## config.mk

```make
export PLATFORM = ihp-sg13g2
export DESIGN_NAME = crc16_rx_check
export DESIGN_NICKNAME = d
export VERILOG_FILES = /design/src/rtl/crc16_rx_check.sv
export SDC_FILE = /design/constraint.sdc
export NUM_CORES = 1
export LEC_CHECK = 0
export ABC_AREA = 1
export BUFFER_PORTS_ARGS = -buffer_cell sg13g2_buf_4
export CORE_AREA = 18 18 120 133
export CTS_BUF_LIST = sg13g2_buf_4 sg13g2_buf_8
export DETAILED_ROUTE_END_ITERATION = 10
export DIE_AREA = 0 0 138 151
export GPL_TIMING_DRIVEN = 0
export PLACE_DENSITY = 0.75
export SLEW_MARGIN = 20
export SYNTH_ARGS = -nofsm -noshare
export SYNTH_HDL_FRONTEND = slang
export SYNTH_SLANG_ARGS = --single-unit
```

## constraint.sdc

```tcl
create_clock -name clk -period 1 [get_ports clk]
set_clock_uncertainty 0.05 [all_clocks]
set_input_delay 0.05 -clock clk [delete_from_list [all_inputs] [get_ports clk]]
set_output_delay 0.05 -clock clk [all_outputs]
set_load 0.01 [all_outputs]
```

## src/rtl/crc16_rx_check.sv

```systemverilog
// CRC-16 receive checker: regenerates the CRC over a serial MSB-first frame,
// forwards payload bytes to the rx FIFO and flags pass/fail per frame.
// Ports: clk, rst (async active-low), sof/bit_valid/bit_in/eof serial input;
//        data_out/wrreq FIFO write; crc_calc/crc_rx/busy/crc_done/crc_ok/frame_err status.
module crc16_rx_check #(
  parameter logic [15:0] POLYNOMIAL        = 16'h8005,
  parameter logic [15:0] INITIAL_CRC_VALUE = 16'h4F4E
) (
  input  logic        clk,
  input  logic        rst,
  input  logic        sof,
  input  logic        bit_valid,
  input  logic        bit_in,
  input  logic        eof,
  output logic [7:0]  data_out,
  output logic        wrreq,
  output logic [15:0] crc_calc,
  output logic [15:0] crc_rx,
  output logic        busy,
  output logic        crc_done,
  output logic        crc_ok,
  output logic        frame_err
);

  typedef enum logic {IDLE, RECV} state_t;

  state_t      state_q, state_d;
  logic [15:0] lfsr_q, lfsr_d;
  logic [15:0] crc_calc_q, crc_calc_d;
  logic [2:0]  bit_cnt_q, bit_cnt_d;
  logic [1:0]  hold_cnt_q, hold_cnt_d;
  logic [7:0]  byte_sr_q, byte_sr_d;
  logic [7:0]  hold1_q, hold1_d;
  logic [7:0]  hold0_q, hold0_d;
  logic [7:0]  data_out_q, data_out_d;
  logic        wrreq_q, wrreq_d;
  logic        busy_q, busy_d;
  logic        crc_done_q, crc_done_d;
  logic        crc_ok_q, crc_ok_d;
  logic        frame_err_q, frame_err_d;

  // Frame-start values are folded in first so a sof bit is the first frame bit.
  logic [15:0] base_lfsr;
  logic [2:0]  base_cnt;
  logic [1:0]  base_hcnt;
  logic        active;
  logic        fb;
  logic [15:0] lfsr_n;
  logic [7:0]  sr_n;
  logic        err;

  always_comb begin
    state_d     = state_q;
    lfsr_d      = lfsr_q;
    crc_calc_d  = crc_calc_q;
    bit_cnt_d   = bit_cnt_q;
    hold_cnt_d  = hold_cnt_q;
    byte_sr_d   = byte_sr_q;
    hold1_d     = hold1_q;
    hold0_d     = hold0_q;
    data_out_d  = data_out_q;
    wrreq_d     = 1'b0;
    busy_d      = busy_q;
    crc_done_d  = 1'b0;
    crc_ok_d    = crc_ok_q;
    frame_err_d = frame_err_q;
    base_lfsr   = lfsr_q;
    base_cnt    = bit_cnt_q;
    base_hcnt   = hold_cnt_q;
    active      = (state_q == RECV);
    fb          = 1'b0;
    lfsr_n      = lfsr_q;
    sr_n        = byte_sr_q;
    err         = 1'b0;

    if (sof) begin
      base_lfsr   = INITIAL_CRC_VALUE;
      base_cnt    = 3'd0;
      base_hcnt   = 2'd0;
      active      = 1'b1;
      state_d     = RECV;
      busy_d      = 1'b1;
      lfsr_d      = INITIAL_CRC_VALUE;
      bit_cnt_d   = 3'd0;
      hold_cnt_d  = 2'd0;
      crc_ok_d    = 1'b0;
      frame_err_d = 1'b0;
    end

    if (active && bit_valid) begin
      fb         = bit_in ^ base_lfsr[15];
      lfsr_n     = {base_lfsr[14:0], 1'b0} ^ (fb ? POLYNOMIAL : 16'h0000);
      sr_n       = {byte_sr_q[6:0], bit_in};
      lfsr_d     = lfsr_n;
      crc_calc_d = lfsr_n;
      byte_sr_d  = sr_n;
      bit_cnt_d  = base_cnt + 3'd1;
      if (base_cnt == 3'd7) begin
        // Two-deep hold pipe keeps the trailing CRC bytes out of the FIFO.
        if (base_hcnt == 2'd2) begin
          wrreq_d    = 1'b1;
          data_out_d = hold1_q;
        end
        hold1_d    = hold0_q;
        hold0_d    = sr_n;
        hold_cnt_d = (base_hcnt == 2'd2) ? 2'd2 : base_hcnt + 2'd1;
      end
      if (eof) begin
        // A complete final byte brings the count up by one, so one prior
        // complete byte is the minimum for a two-byte frame.
        err         = (base_cnt != 3'd7) || (base_hcnt == 2'd0);
        crc_done_d  = 1'b1;
        busy_d      = 1'b0;
        state_d     = IDLE;
        frame_err_d = err;
        crc_ok_d    = (lfsr_n == 16'h0000) && !err;
      end
    end
  end

  always_ff @(posedge clk or negedge rst) begin
    if (!rst) begin
      state_q     <= IDLE;
      lfsr_q      <= INITIAL_CRC_VALUE;
      crc_calc_q  <= 16'h0000;
      bit_cnt_q   <= 3'd0;
      hold_cnt_q  <= 2'd0;
      byte_sr_q   <= 8'h00;
      hold1_q     <= 8'h00;
      hold0_q     <= 8'h00;
      data_out_q  <= 8'h00;
      wrreq_q     <= 1'b0;
      busy_q      <= 1'b0;
      crc_done_q  <= 1'b0;
      crc_ok_q    <= 1'b0;
      frame_err_q <= 1'b0;
    end else begin
      state_q     <= state_d;
      lfsr_q      <= lfsr_d;
      crc_calc_q  <= crc_calc_d;
      bit_cnt_q   <= bit_cnt_d;
      hold_cnt_q  <= hold_cnt_d;
      byte_sr_q   <= byte_sr_d;
      hold1_q     <= hold1_d;
      hold0_q     <= hold0_d;
      data_out_q  <= data_out_d;
      wrreq_q     <= wrreq_d;
      busy_q      <= busy_d;
      crc_done_q  <= crc_done_d;
      crc_ok_q    <= crc_ok_d;
      frame_err_q <= frame_err_d;
    end
  end

  assign data_out  = data_out_q;
  assign wrreq     = wrreq_q;
  assign crc_calc  = crc_calc_q;
  assign crc_rx    = {hold1_q, hold0_q};
  assign busy      = busy_q;
  assign crc_done  = crc_done_q;
  assign crc_ok    = crc_ok_q;
  assign frame_err = frame_err_q;

endmodule

```

==> metrics, run 1 <==
status finished, violations left; failing checks max-fanout violations, negative setup slack; worst r2r dst wrreq; Max stage delay on crit path 0.42 ns; antenna violations before repair 0; Via density 5.92; delay-heaviest family, CP buffers and inverters; Req. time, crit path 1.17 ns; Metal4 GRT Util 0.000937; Clock Tree Buf Depth 2; ratio of cells with drive above 1 in the final layout 0.349; Initial DRC Count 181; Filler cells 470; Final ANT Viol Nets 0; Crit. End Element register; commonest non-fill, non-tap cell in the layout dfrbpq_1; synth warn 1; critical path startpoint category input pin; peak supply drop 23.7 mV; # port buffers 50; Worst Path Arrival 1.28 ns; sequential fraction of the synthesis area 0.659; Buf/Inv on CP 6; Leak 302 nW; Clock transition at path regs 0.03 ns; Final Max Slew Viols 0; hpwl dp 7.34 mm; worst-path fanout max 5; Mapped Area 5500 um2; syn avg cell area 18.0 um2; clock latency on the worst-skew pair 0.33 ns; hold path start sof; FF+latch area 3630 um2; GP Congestion 0.499; Total GRT Usage 0.0790; Max H-tree Level 4; placed cell count 381; CTS tree done; TAP cells 0; Tmin final 1.11 ns; WHS Path Cells 5; Setup Viol. Count Final 32; CTS Root Cell buf_4; Yosys reg bits 74; Metal2 Use GR 0.228; drt first pass iters 4; hold endpoint bit_cnt_q[1]; vias in the first global route 2672; Worst Hold Class input pin to register; Register-to-Register Path Depth 9; CTS buffer count 17; multi-input logic area 1790 um2; Diodes inserted 0; drt wl/cell 27.0 um; vias post-DR 2609; RSZ-0062 raised after global routing true; Layout area overhead 47.2%; Yosys cell types 20; max_cap viols 0; grt ovf 0; Initial Util 0.477; fmax 0.901 GHz; # DRC 0; Worst R2R Start bit_cnt_q[0]; total power 7.19 mW; R2R setup slack -0.10 ns; clock tree sinks 74; Die W 138 um; worst-path cell chain buf_4 > dlygate4sd3_1 > nor2_2 > nand3_1 > nor2_2 > nand2_2 > buf_8 > inv_8 > buf_1 > buf_8; largest net degree at the start of global routing 17; CP Depth 10; instance count of the mapped netlist 305; Core Box Area 11500 um2; FP Rows 30; Top Ports 51; critical path class input pin to register; hold_ws 0.0724 ns; power per cell area 888 nW/um2; first-pass GRT wire length 17.8 mm; Post-Layout Cell Count 441; gr busiest metal Metal2; fin nets 443; final worst-path cycle share 1.11; die area 20800 um2; slowest CP cell dlygate4sd3_1; syn_nets 311; Slew @ Worst Pin 0.253 ns; Die Span Y 151 um; commonest cells after routing, fill and taps aside dfrbpq_1, buf_4, nand2_1, inv_1, nand2_2; WL final 11.9 mm; max_slew headroom 0.899; final worst slack -0.110 ns; Hold Vio Cnt, Final 0; Metal3 usage 0.106; max-fanout violation count 1
metrics by stage:
stage	setup WS, ns	TNS (ns)	cell area, um2	utilization
after global routing	-0.166	-4.78	8100	0.702
after global placement	-0.205	-7.23	6230	0.540
after detailed placement	-0.371	-16.14	6420	0.556
final	-0.110	-2.26	8100	0.702
after floorplan	-0.00246	-0.0196	5500	-
after CTS	-0.0721	-1.07	7740	0.670
where the power goes:
group          total, mW  switching (mW)  internal, mW
logic              0.724           0.320         0.404
registers           4.44           0.124          4.32
clock network       2.03           0.805          1.22
total               7.19            1.25          5.94
what timing repair did:
action | CTS | global route
pin swaps | 8 | 10
setup buffers | 26 | 12
setup endpoints to repair | 66 | 65
hold buffers | 9 | 0
endpoints found under the hold margin | 12 | 0
gates resized for setup | 83 | 49
cell families (layout without fill, tap and decap cells):
group | Yosys count | count (layout) | synth area share
buffers and inverters | 45 | 181 | 0.0498
AND/OR/NAND/NOR | 124 | 124 | 0.172
flip-flops | 74 | 74 | 0.659
multiplexers | 6 | 6 | 0.0198
AO/OA/AOI/OAI | 54 | 54 | 0.0943
XOR/XNOR | 2 | 2 | 0.00528
synth_stat cells (all sizes together):
cell / count / area share
nor2: 22 / 0.030
a21o: 8 / 0.018
nand2: 85 / 0.11
and2: 1 / 0.0016
a21oi: 14 / 0.023
buf: 10 / 0.014
mux2: 6 / 0.020
nand2b: 2 / 0.0033
o21ai: 32 / 0.053
nor2b: 3 / 0.0056
dfrbpq: 74 / 0.66
nand3: 9 / 0.015
xor2: 2 / 0.0053
nor3: 2 / 0.0033
inv: 35 / 0.036
flip-flops by register name, summed over array words and instances (netlist names):
| register | cells |
|---|---|
| crc_calc | 16 |
| lfsr_q | 16 |
| data_out | 8 |
| hold0_q | 8 |
| hold1_q | 8 |
| byte_sr_q | 7 |
| bit_cnt_q | 3 |
| hold_cnt_q | 2 |
| busy | 1 |
| crc_done | 1 |
| crc_ok | 1 |
| frame_err | 1 |
| state_q | 1 |
| wrreq | 1 |
per-layer routing:
layer   wire length (um)  vias to the layer above  part of all wire
Metal2              6670                     1197              0.56
Metal4               656                        6             0.055
Metal3              4520                      102              0.38
Metal5                69                        -            0.0058
Metal1                 -                     1304                 -
final cells by class:
| class | count | share of cell area |
|---|---|---|
| inverters | 35 | 0.0269 |
| clock inverters | 6 | 0.00403 |
| repair buffers | 114 | 0.217 |
| clock buffers | 17 | 0.0484 |
| multi-input cells | 186 | 0.220 |
| flip-flops and latches | 74 | 0.448 |
| plain buffers | 9 | 0.0356 |
worst min-delay path, stage by stage:
cell	delay, ns
buf_4	0.08
inv_1	0.07
buf_1	0.11
nand2_2	0.05
a21oi_2	0.05
worst max path at each step:
stage / from / end
global route: state_q / data_out[1]
finish: sof / wrreq
global placement: sof / crc_calc[8]
detailed placement: sof / crc_calc[8]
CTS: state_q / data_out[1]
floorplan: bit_cnt_q[0] / data_out[1]
Note: power is estimated with default switching activity, not from simulation.
==> run 2: changes to the inputs <==
--- a/config.mk
+++ b/config.mk
@@ -7,12 +7,11 @@
 export LEC_CHECK = 0
 export ABC_AREA = 1
 export BUFFER_PORTS_ARGS = -buffer_cell sg13g2_buf_4
-export CORE_AREA = 18 18 120 133
+export CORE_AREA = 18 18 161 178
 export CTS_BUF_LIST = sg13g2_buf_4 sg13g2_buf_8
 export DETAILED_ROUTE_END_ITERATION = 10
-export DIE_AREA = 0 0 138 151
+export DIE_AREA = 0 0 179 196
 export GPL_TIMING_DRIVEN = 0
-export PLACE_DENSITY = 0.75
 export SLEW_MARGIN = 20
 export SYNTH_ARGS = -nofsm -noshare
 export SYNTH_HDL_FRONTEND = slang
==> metrics, run 2 (same netlist as run 1, synthesis figures left out) <==
first-pass GRT wire length 17.2 mm (-3.5%); slowest CP cell dfrbpq_1; Total GRT Usage 0.0444 (-0.0346); Hold Vio Cnt, Final 0 (unchanged); RSZ-0062 raised after global routing true; antenna violations before repair 0 (unchanged); Clock transition at path regs 0.03 ns (about the same); Worst R2R Start bit_cnt_q[0]; Final Max Slew Viols 0 (unchanged); ratio of cells with drive above 1 in the final layout 0.318 (-0.0308); beginning of the critical path bit_cnt_q[0]; most used cell, CP nand2_2; final worst slack -0.0939 ns (+0.0159 ns); critical path class register to register; Max stage delay on crit path 0.18 ns (-0.24 ns); vias in the first global route 2559 (-4.2%); Leak 1000 nW (+230%); multi-input logic area 1720 um2 (-3.8%); CTS Root Cell buf_8; FP Rows 42 (+40%); Clock Tree Buf Depth 2 (unchanged); worst r2r dst data_out[1]; drt first pass iters 4 (unchanged); # port buffers 50 (unchanged); clock latency on the worst-skew pair 0.22 ns (-0.11 ns); commonest cells after routing, fill and taps aside dfrbpq_1, nand2_1, buf_4, inv_1, o21ai_1; Die Span Y 196 um (+30%); Die W 179 um (+30%); failing checks max-fanout violations, negative setup slack; Top Ports 51 (unchanged); largest net degree at the start of global routing 17 (unchanged); Final ANT Viol Nets 0 (unchanged); fmax 0.914 GHz (+1.5%); CTS buffer count 17 (unchanged); vias post-DR 2352 (-9.9%); Register-to-Register Path Depth 10 (+1); Crit. End Element register; placed cell count 382 (+0.26%); Layout area overhead 38.0%; Filler cells 1436 (+210%); peak supply drop 10.1 mV (-57%); grt ovf 0 (unchanged); Initial DRC Count 84 (-54%); hpwl dp 7.97 mm (+8.6%); worst-path fanout max 8 (+3); placed cell area 6420 um2 (+0.11%); final worst-path cycle share 1.09 (-0.0159); R2R setup slack -0.09 ns (about the same); GP Congestion 0.465 (-6.7%); status finished, violations left; WHS Path Cells 4 (-1); Diodes inserted 0 (unchanged); Core Box Area 22600 um2 (+96%); power per cell area 934 nW/um2 (+5.1%); fin nets 426 (-3.8%); Max H-tree Level 4 (unchanged); Post-Layout Cell Count 424 (-3.9%); Finished Cell Area 7590 um2 (-6.3%); Tmin final 1.09 ns (-0.0159 ns); Worst Hold Class input pin to register; Slew @ Worst Pin 0.240 ns (-0.0127 ns); Setup TNS -1.70 ns (+0.558 ns); WL final 10.8 mm (-9.1%); max-fanout violation count 1 (unchanged); max_cap viols 0 (unchanged); die area 35100 um2 (+68%); worst-path cell chain inv_2 > nor2_2 > nand3_1 > nor2_2 > nand2_2 > buf_8 > inv_8 > buf_16 > nand2_2 > nand2_2; CTS tree done; Req. time, crit path 1.06 ns (-0.11 ns); Initial Util 0.243 (-0.234); FF+latch area 3630 um2 (unchanged); max_slew headroom 0.904 (+0.00505); TAP cells 0 (unchanged); hold_ws 0.0290 ns (-0.0434 ns); critical path startpoint category register; commonest non-fill, non-tap cell in the layout dfrbpq_1; drt wl/cell 25.5 um (-5.5%); Via density 5.55 (-6.2%); clock tree sinks 74 (unchanged); Buf/Inv on CP 4 (-2); fin util 0.335 (-0.366); CP Depth 10 (unchanged); Worst Path Arrival 1.15 ns (-0.13 ns); CP endpoint data_out[1]; Setup Viol. Count Final 26 (-19%); # DRC 0 (unchanged); delay-heaviest family, CP simple AND/OR/NAND/NOR gates
## run 2: cell count changes in the layout (fill, tap and decap cells not counted), moves of 3 or more
cell           before  now
nand2_1            49   61
nor2_2             10    7
buf_2               6   10
nor2_1             12   15
buf_1              32   22
buf_16             13    5
dlygate4sd3_1       8    4
nand2_2            36   24
## run 2: routing by layer
layer | wire length, um | track usage | vias to the layer above
Metal5 | 0 | 0 | -
Metal4 | 161 | 0.000626 | 0
Metal3 | 4690 | 0.0712 | 25
Metal2 | 5980 | 0.109 | 1065
Metal1 | - | - | 1262
## run 2: through the flow
stage	setup slack, ns	power, mW
finish	-0.0939	7.09
global route	-0.172	7.34
CTS	-0.0789	7.13
detailed placement	-0.381	5.01
global placement	-0.216	4.97
floorplan	-0.00246	4.70
## run 2: final cells by class
cell class | instances | share of cell area
sequential | 74 | 0.478
clock inverter | 6 | 0.00430
clock buffer | 17 | 0.0528
buffer | 10 | 0.0232
multi-input combinational | 186 | 0.226
inverter | 35 | 0.0277
timing repair buffer | 96 | 0.188
## run 2: tightest hold or removal path, stage by stage
cell	delay, ns
buf_4	0.09
nor2_1	0.05
a21oi_2	0.04
nor2_1	0.03
## run 2: how the worst min path moves through the flow
stage          startpoint            end  slack, ns
3_5_place_dp    bit_valid        state_q       0.16
4_1_cts               sof  hold_cnt_q[1]       0.03
5_1_grt               sof  hold_cnt_q[1]       0.04
3_3_place_gp    bit_valid        state_q       0.15
6_report              sof  hold_cnt_q[1]       0.03
2_1_floorplan   bit_valid        state_q       0.07
## run 2: timing repair
action,4_1_cts,5_1_grt
pin swaps,10,9
hold buffers,4,0
gates resized for setup,78,20
setup buffers,16,0
endpoints found under the hold margin,4,0
endpoints found under the setup margin,73,60
## run 2: power breakdown
group          internal, mW  switching [mW]
logic                 0.326           0.281
registers              4.32           0.117
clock network          1.25           0.787
total                  5.90            1.18
==> run 3: changes to the inputs <==
--- a/config.mk
+++ b/config.mk
@@ -7,11 +7,12 @@
 export LEC_CHECK = 0
 export ABC_AREA = 1
 export BUFFER_PORTS_ARGS = -buffer_cell sg13g2_buf_4
-export CORE_AREA = 18 18 161 178
+export CORE_AREA = 18 18 119 131
 export CTS_BUF_LIST = sg13g2_buf_4 sg13g2_buf_8
 export DETAILED_ROUTE_END_ITERATION = 10
-export DIE_AREA = 0 0 179 196
+export DIE_AREA = 0 0 137 149
 export GPL_TIMING_DRIVEN = 0
+export PLACE_DENSITY = 0.77
 export SLEW_MARGIN = 20
 export SYNTH_ARGS = -nofsm -noshare
 export SYNTH_HDL_FRONTEND = slang
==> metrics, run 3 (same netlist as run 1, synthesis figures left out) <==
status finished, violations left; # port buffers 50 (unchanged); hold-fix buffers at CTS 5 (+1); antenna violations before repair 0 (unchanged); hold_ws -0.0707 ns (-0.0998 ns); critical path class register to register; CTS Root Cell buf_4; FP Rows 29 (-31%); grt ovf 0 (unchanged); CTS tree done; worst-path fanout max 8 (unchanged); Final ANT Viol Nets 0 (unchanged); drt first pass iters 4 (unchanged); total power 7.21 mW (+1.7%); max_slew headroom 0.901 (-0.00343); Worst Hold Class input pin to register; Req. time, crit path 1.14 ns (+0.08 ns); Tmin final 1.11 ns (+0.0124 ns); peak supply drop 10.2 mV (+0.76%); FF+latch area 3630 um2 (unchanged); Leak 272 nW (-73%); Max H-tree Level 4 (unchanged); failing checks negative hold slack, max-fanout violations, negative setup slack; max_cap viols 0 (unchanged); Die Span Y 149 um (-24%); CP Depth 10 (unchanged); fin util 0.736 (+0.401); power per cell area 890 nW/um2 (-4.7%); hpwl dp 7.49 mm (-6.0%); Crit. End Element register; slowest CP cell dfrbpq_1; critical path startpoint category register; Via density 5.75 (+3.6%); Final Max Slew Viols 0 (unchanged); Initial Util 0.500 (+0.257); delay-heaviest family, CP buffers and inverters; gr busiest metal Metal2; ratio of cells with drive above 1 in the final layout 0.342 (+0.0240); vias post-DR 2534 (+7.7%); Worst Path Arrival 1.25 ns (+0.10 ns); Core Box Area 11000 um2 (-51%); Slew @ Worst Pin 0.249 ns (+0.00860 ns); first-pass GRT wire length 17.3 mm (+0.75%); Clock transition at path regs 0.03 ns (about the same); Hold Vio Cnt, Final 3 (+3); Metal2 Use GR 0.221 (+0.112); CTS buffer count 17 (unchanged); Metal3 usage 0.104 (+0.0330); # DRC 0 (unchanged); clock tree sinks 74 (unchanged); WL final 11.6 mm (+7.1%); die area 20400 um2 (-42%); clock latency on the worst-skew pair 0.33 ns (+0.11 ns); fmax 0.904 GHz (-1.1%); largest net degree at the start of global routing 17 (unchanged); WHS Path Cells 4 (unchanged); vias in the first global route 2522 (-1.4%); Finished Cell Area 8100 um2 (+6.7%); TAP cells 0 (unchanged); Buf/Inv on CP 5 (+1); drt wl/cell 26.3 um (+3.0%); worst slack, placed -0.346 ns (+0.0350 ns); Post-Layout Cell Count 441 (+4.0%); multi-input logic area 1770 um2 (+3.2%); Setup TNS -2.61 ns (-0.907 ns); Max stage delay on crit path 0.18 ns (about the same); placed cell count 382 (unchanged); Register-to-Register Path Depth 10 (unchanged); Diodes inserted 0 (unchanged); max-fanout violation count 1 (unchanged); final worst slack -0.106 ns (-0.0124 ns); Top Ports 51 (unchanged); Filler cells 406 (-72%); Initial DRC Count 193 (+130%); final worst-path cycle share 1.11 (+0.0124); fin nets 443 (+4.0%); Layout area overhead 47.2%; commonest cells after routing, fill and taps aside dfrbpq_1, nand2_1, buf_4, inv_1, buf_1; Metal4 GRT Util 0.00470 (+0.00407); Total GRT Usage 0.0779 (+0.0335); RSZ-0062 raised after global routing true; Die W 137 um (-23%); Clock Tree Buf Depth 2 (unchanged); Setup Viol. Count Final 57 (+120%); GP Congestion 0.493 (+6.0%); commonest non-fill, non-tap cell in the layout dfrbpq_1; worst-path cell chain inv_2 > nor2_2 > nand2_2 > buf_2 > nor2b_2 > nand2_2 > buf_8 > buf_16 > buf_16 > o21ai_1; placed cell area 6420 um2 (unchanged)
-- run 3: changes by cell type in the layout (fill, tap and decap cells not counted), moves of 3 or more --
cell / change
buf_1: +12
buf_16: +10
a21oi_1: -8
a21oi_2: +8
buf_8: -5
buf_2: -3
-- run 3: timing repair --
action | in CTS | in global routing
hold endpoints to repair | 13 | 3
gates resized for setup | 74 | 56
pin swaps | 5 | 12
endpoints found under the setup margin | 66 | 62
setup buffers | 19 | 15
-- run 3: where the power goes --
part,internal [mW],switching (mW)
registers,4.32,0.126
clock network,1.22,0.788
logic,0.423,0.331
-- run 3: final timing paths --
check | start | endpoint | slack (ns)
setup / recovery | bit_cnt_q[0] | hold1_q[5] | -0.11
setup reg to reg | bit_cnt_q[0] | hold1_q[5] | -0.11
hold reg to reg | hold1_q[6] | data_out[6] | 0.24
hold / removal | sof | hold_cnt_q[1] | -0.07
max in group asynchronous | rst | crc_calc[3] | 0.40
min in group asynchronous | rst | lfsr_q[7] | 0.18
-- run 3: worst register-to-register path, stage by stage (launching register included) --
cell and delay, ns:
dfrbpq_1 0.18, inv_2 0.04, nor2_2 0.08, nand2_2 0.07
buf_2 0.09, nor2b_2 0.07, nand2_2 0.07, buf_8 0.09
buf_16 0.07, buf_16 0.07, o21ai_1 0.10
-- run 3: layer usage --
metal,wire length (um),vias to the layer above,part of all wire
Metal3,4270,81,0.37
Metal2,6720,1151,0.58
Metal1,-,1302,-
Metal4,607,0,0.052
Metal5,0,-,0
-- run 3: layout make-up --
type	count	share of cell area
buffer	9	0.0372
clock buffer	17	0.0484
clock inverter	6	0.00403
inverter	35	0.0273
multi-input combinational	186	0.219
sequential	74	0.448
timing repair buffer	114	0.216
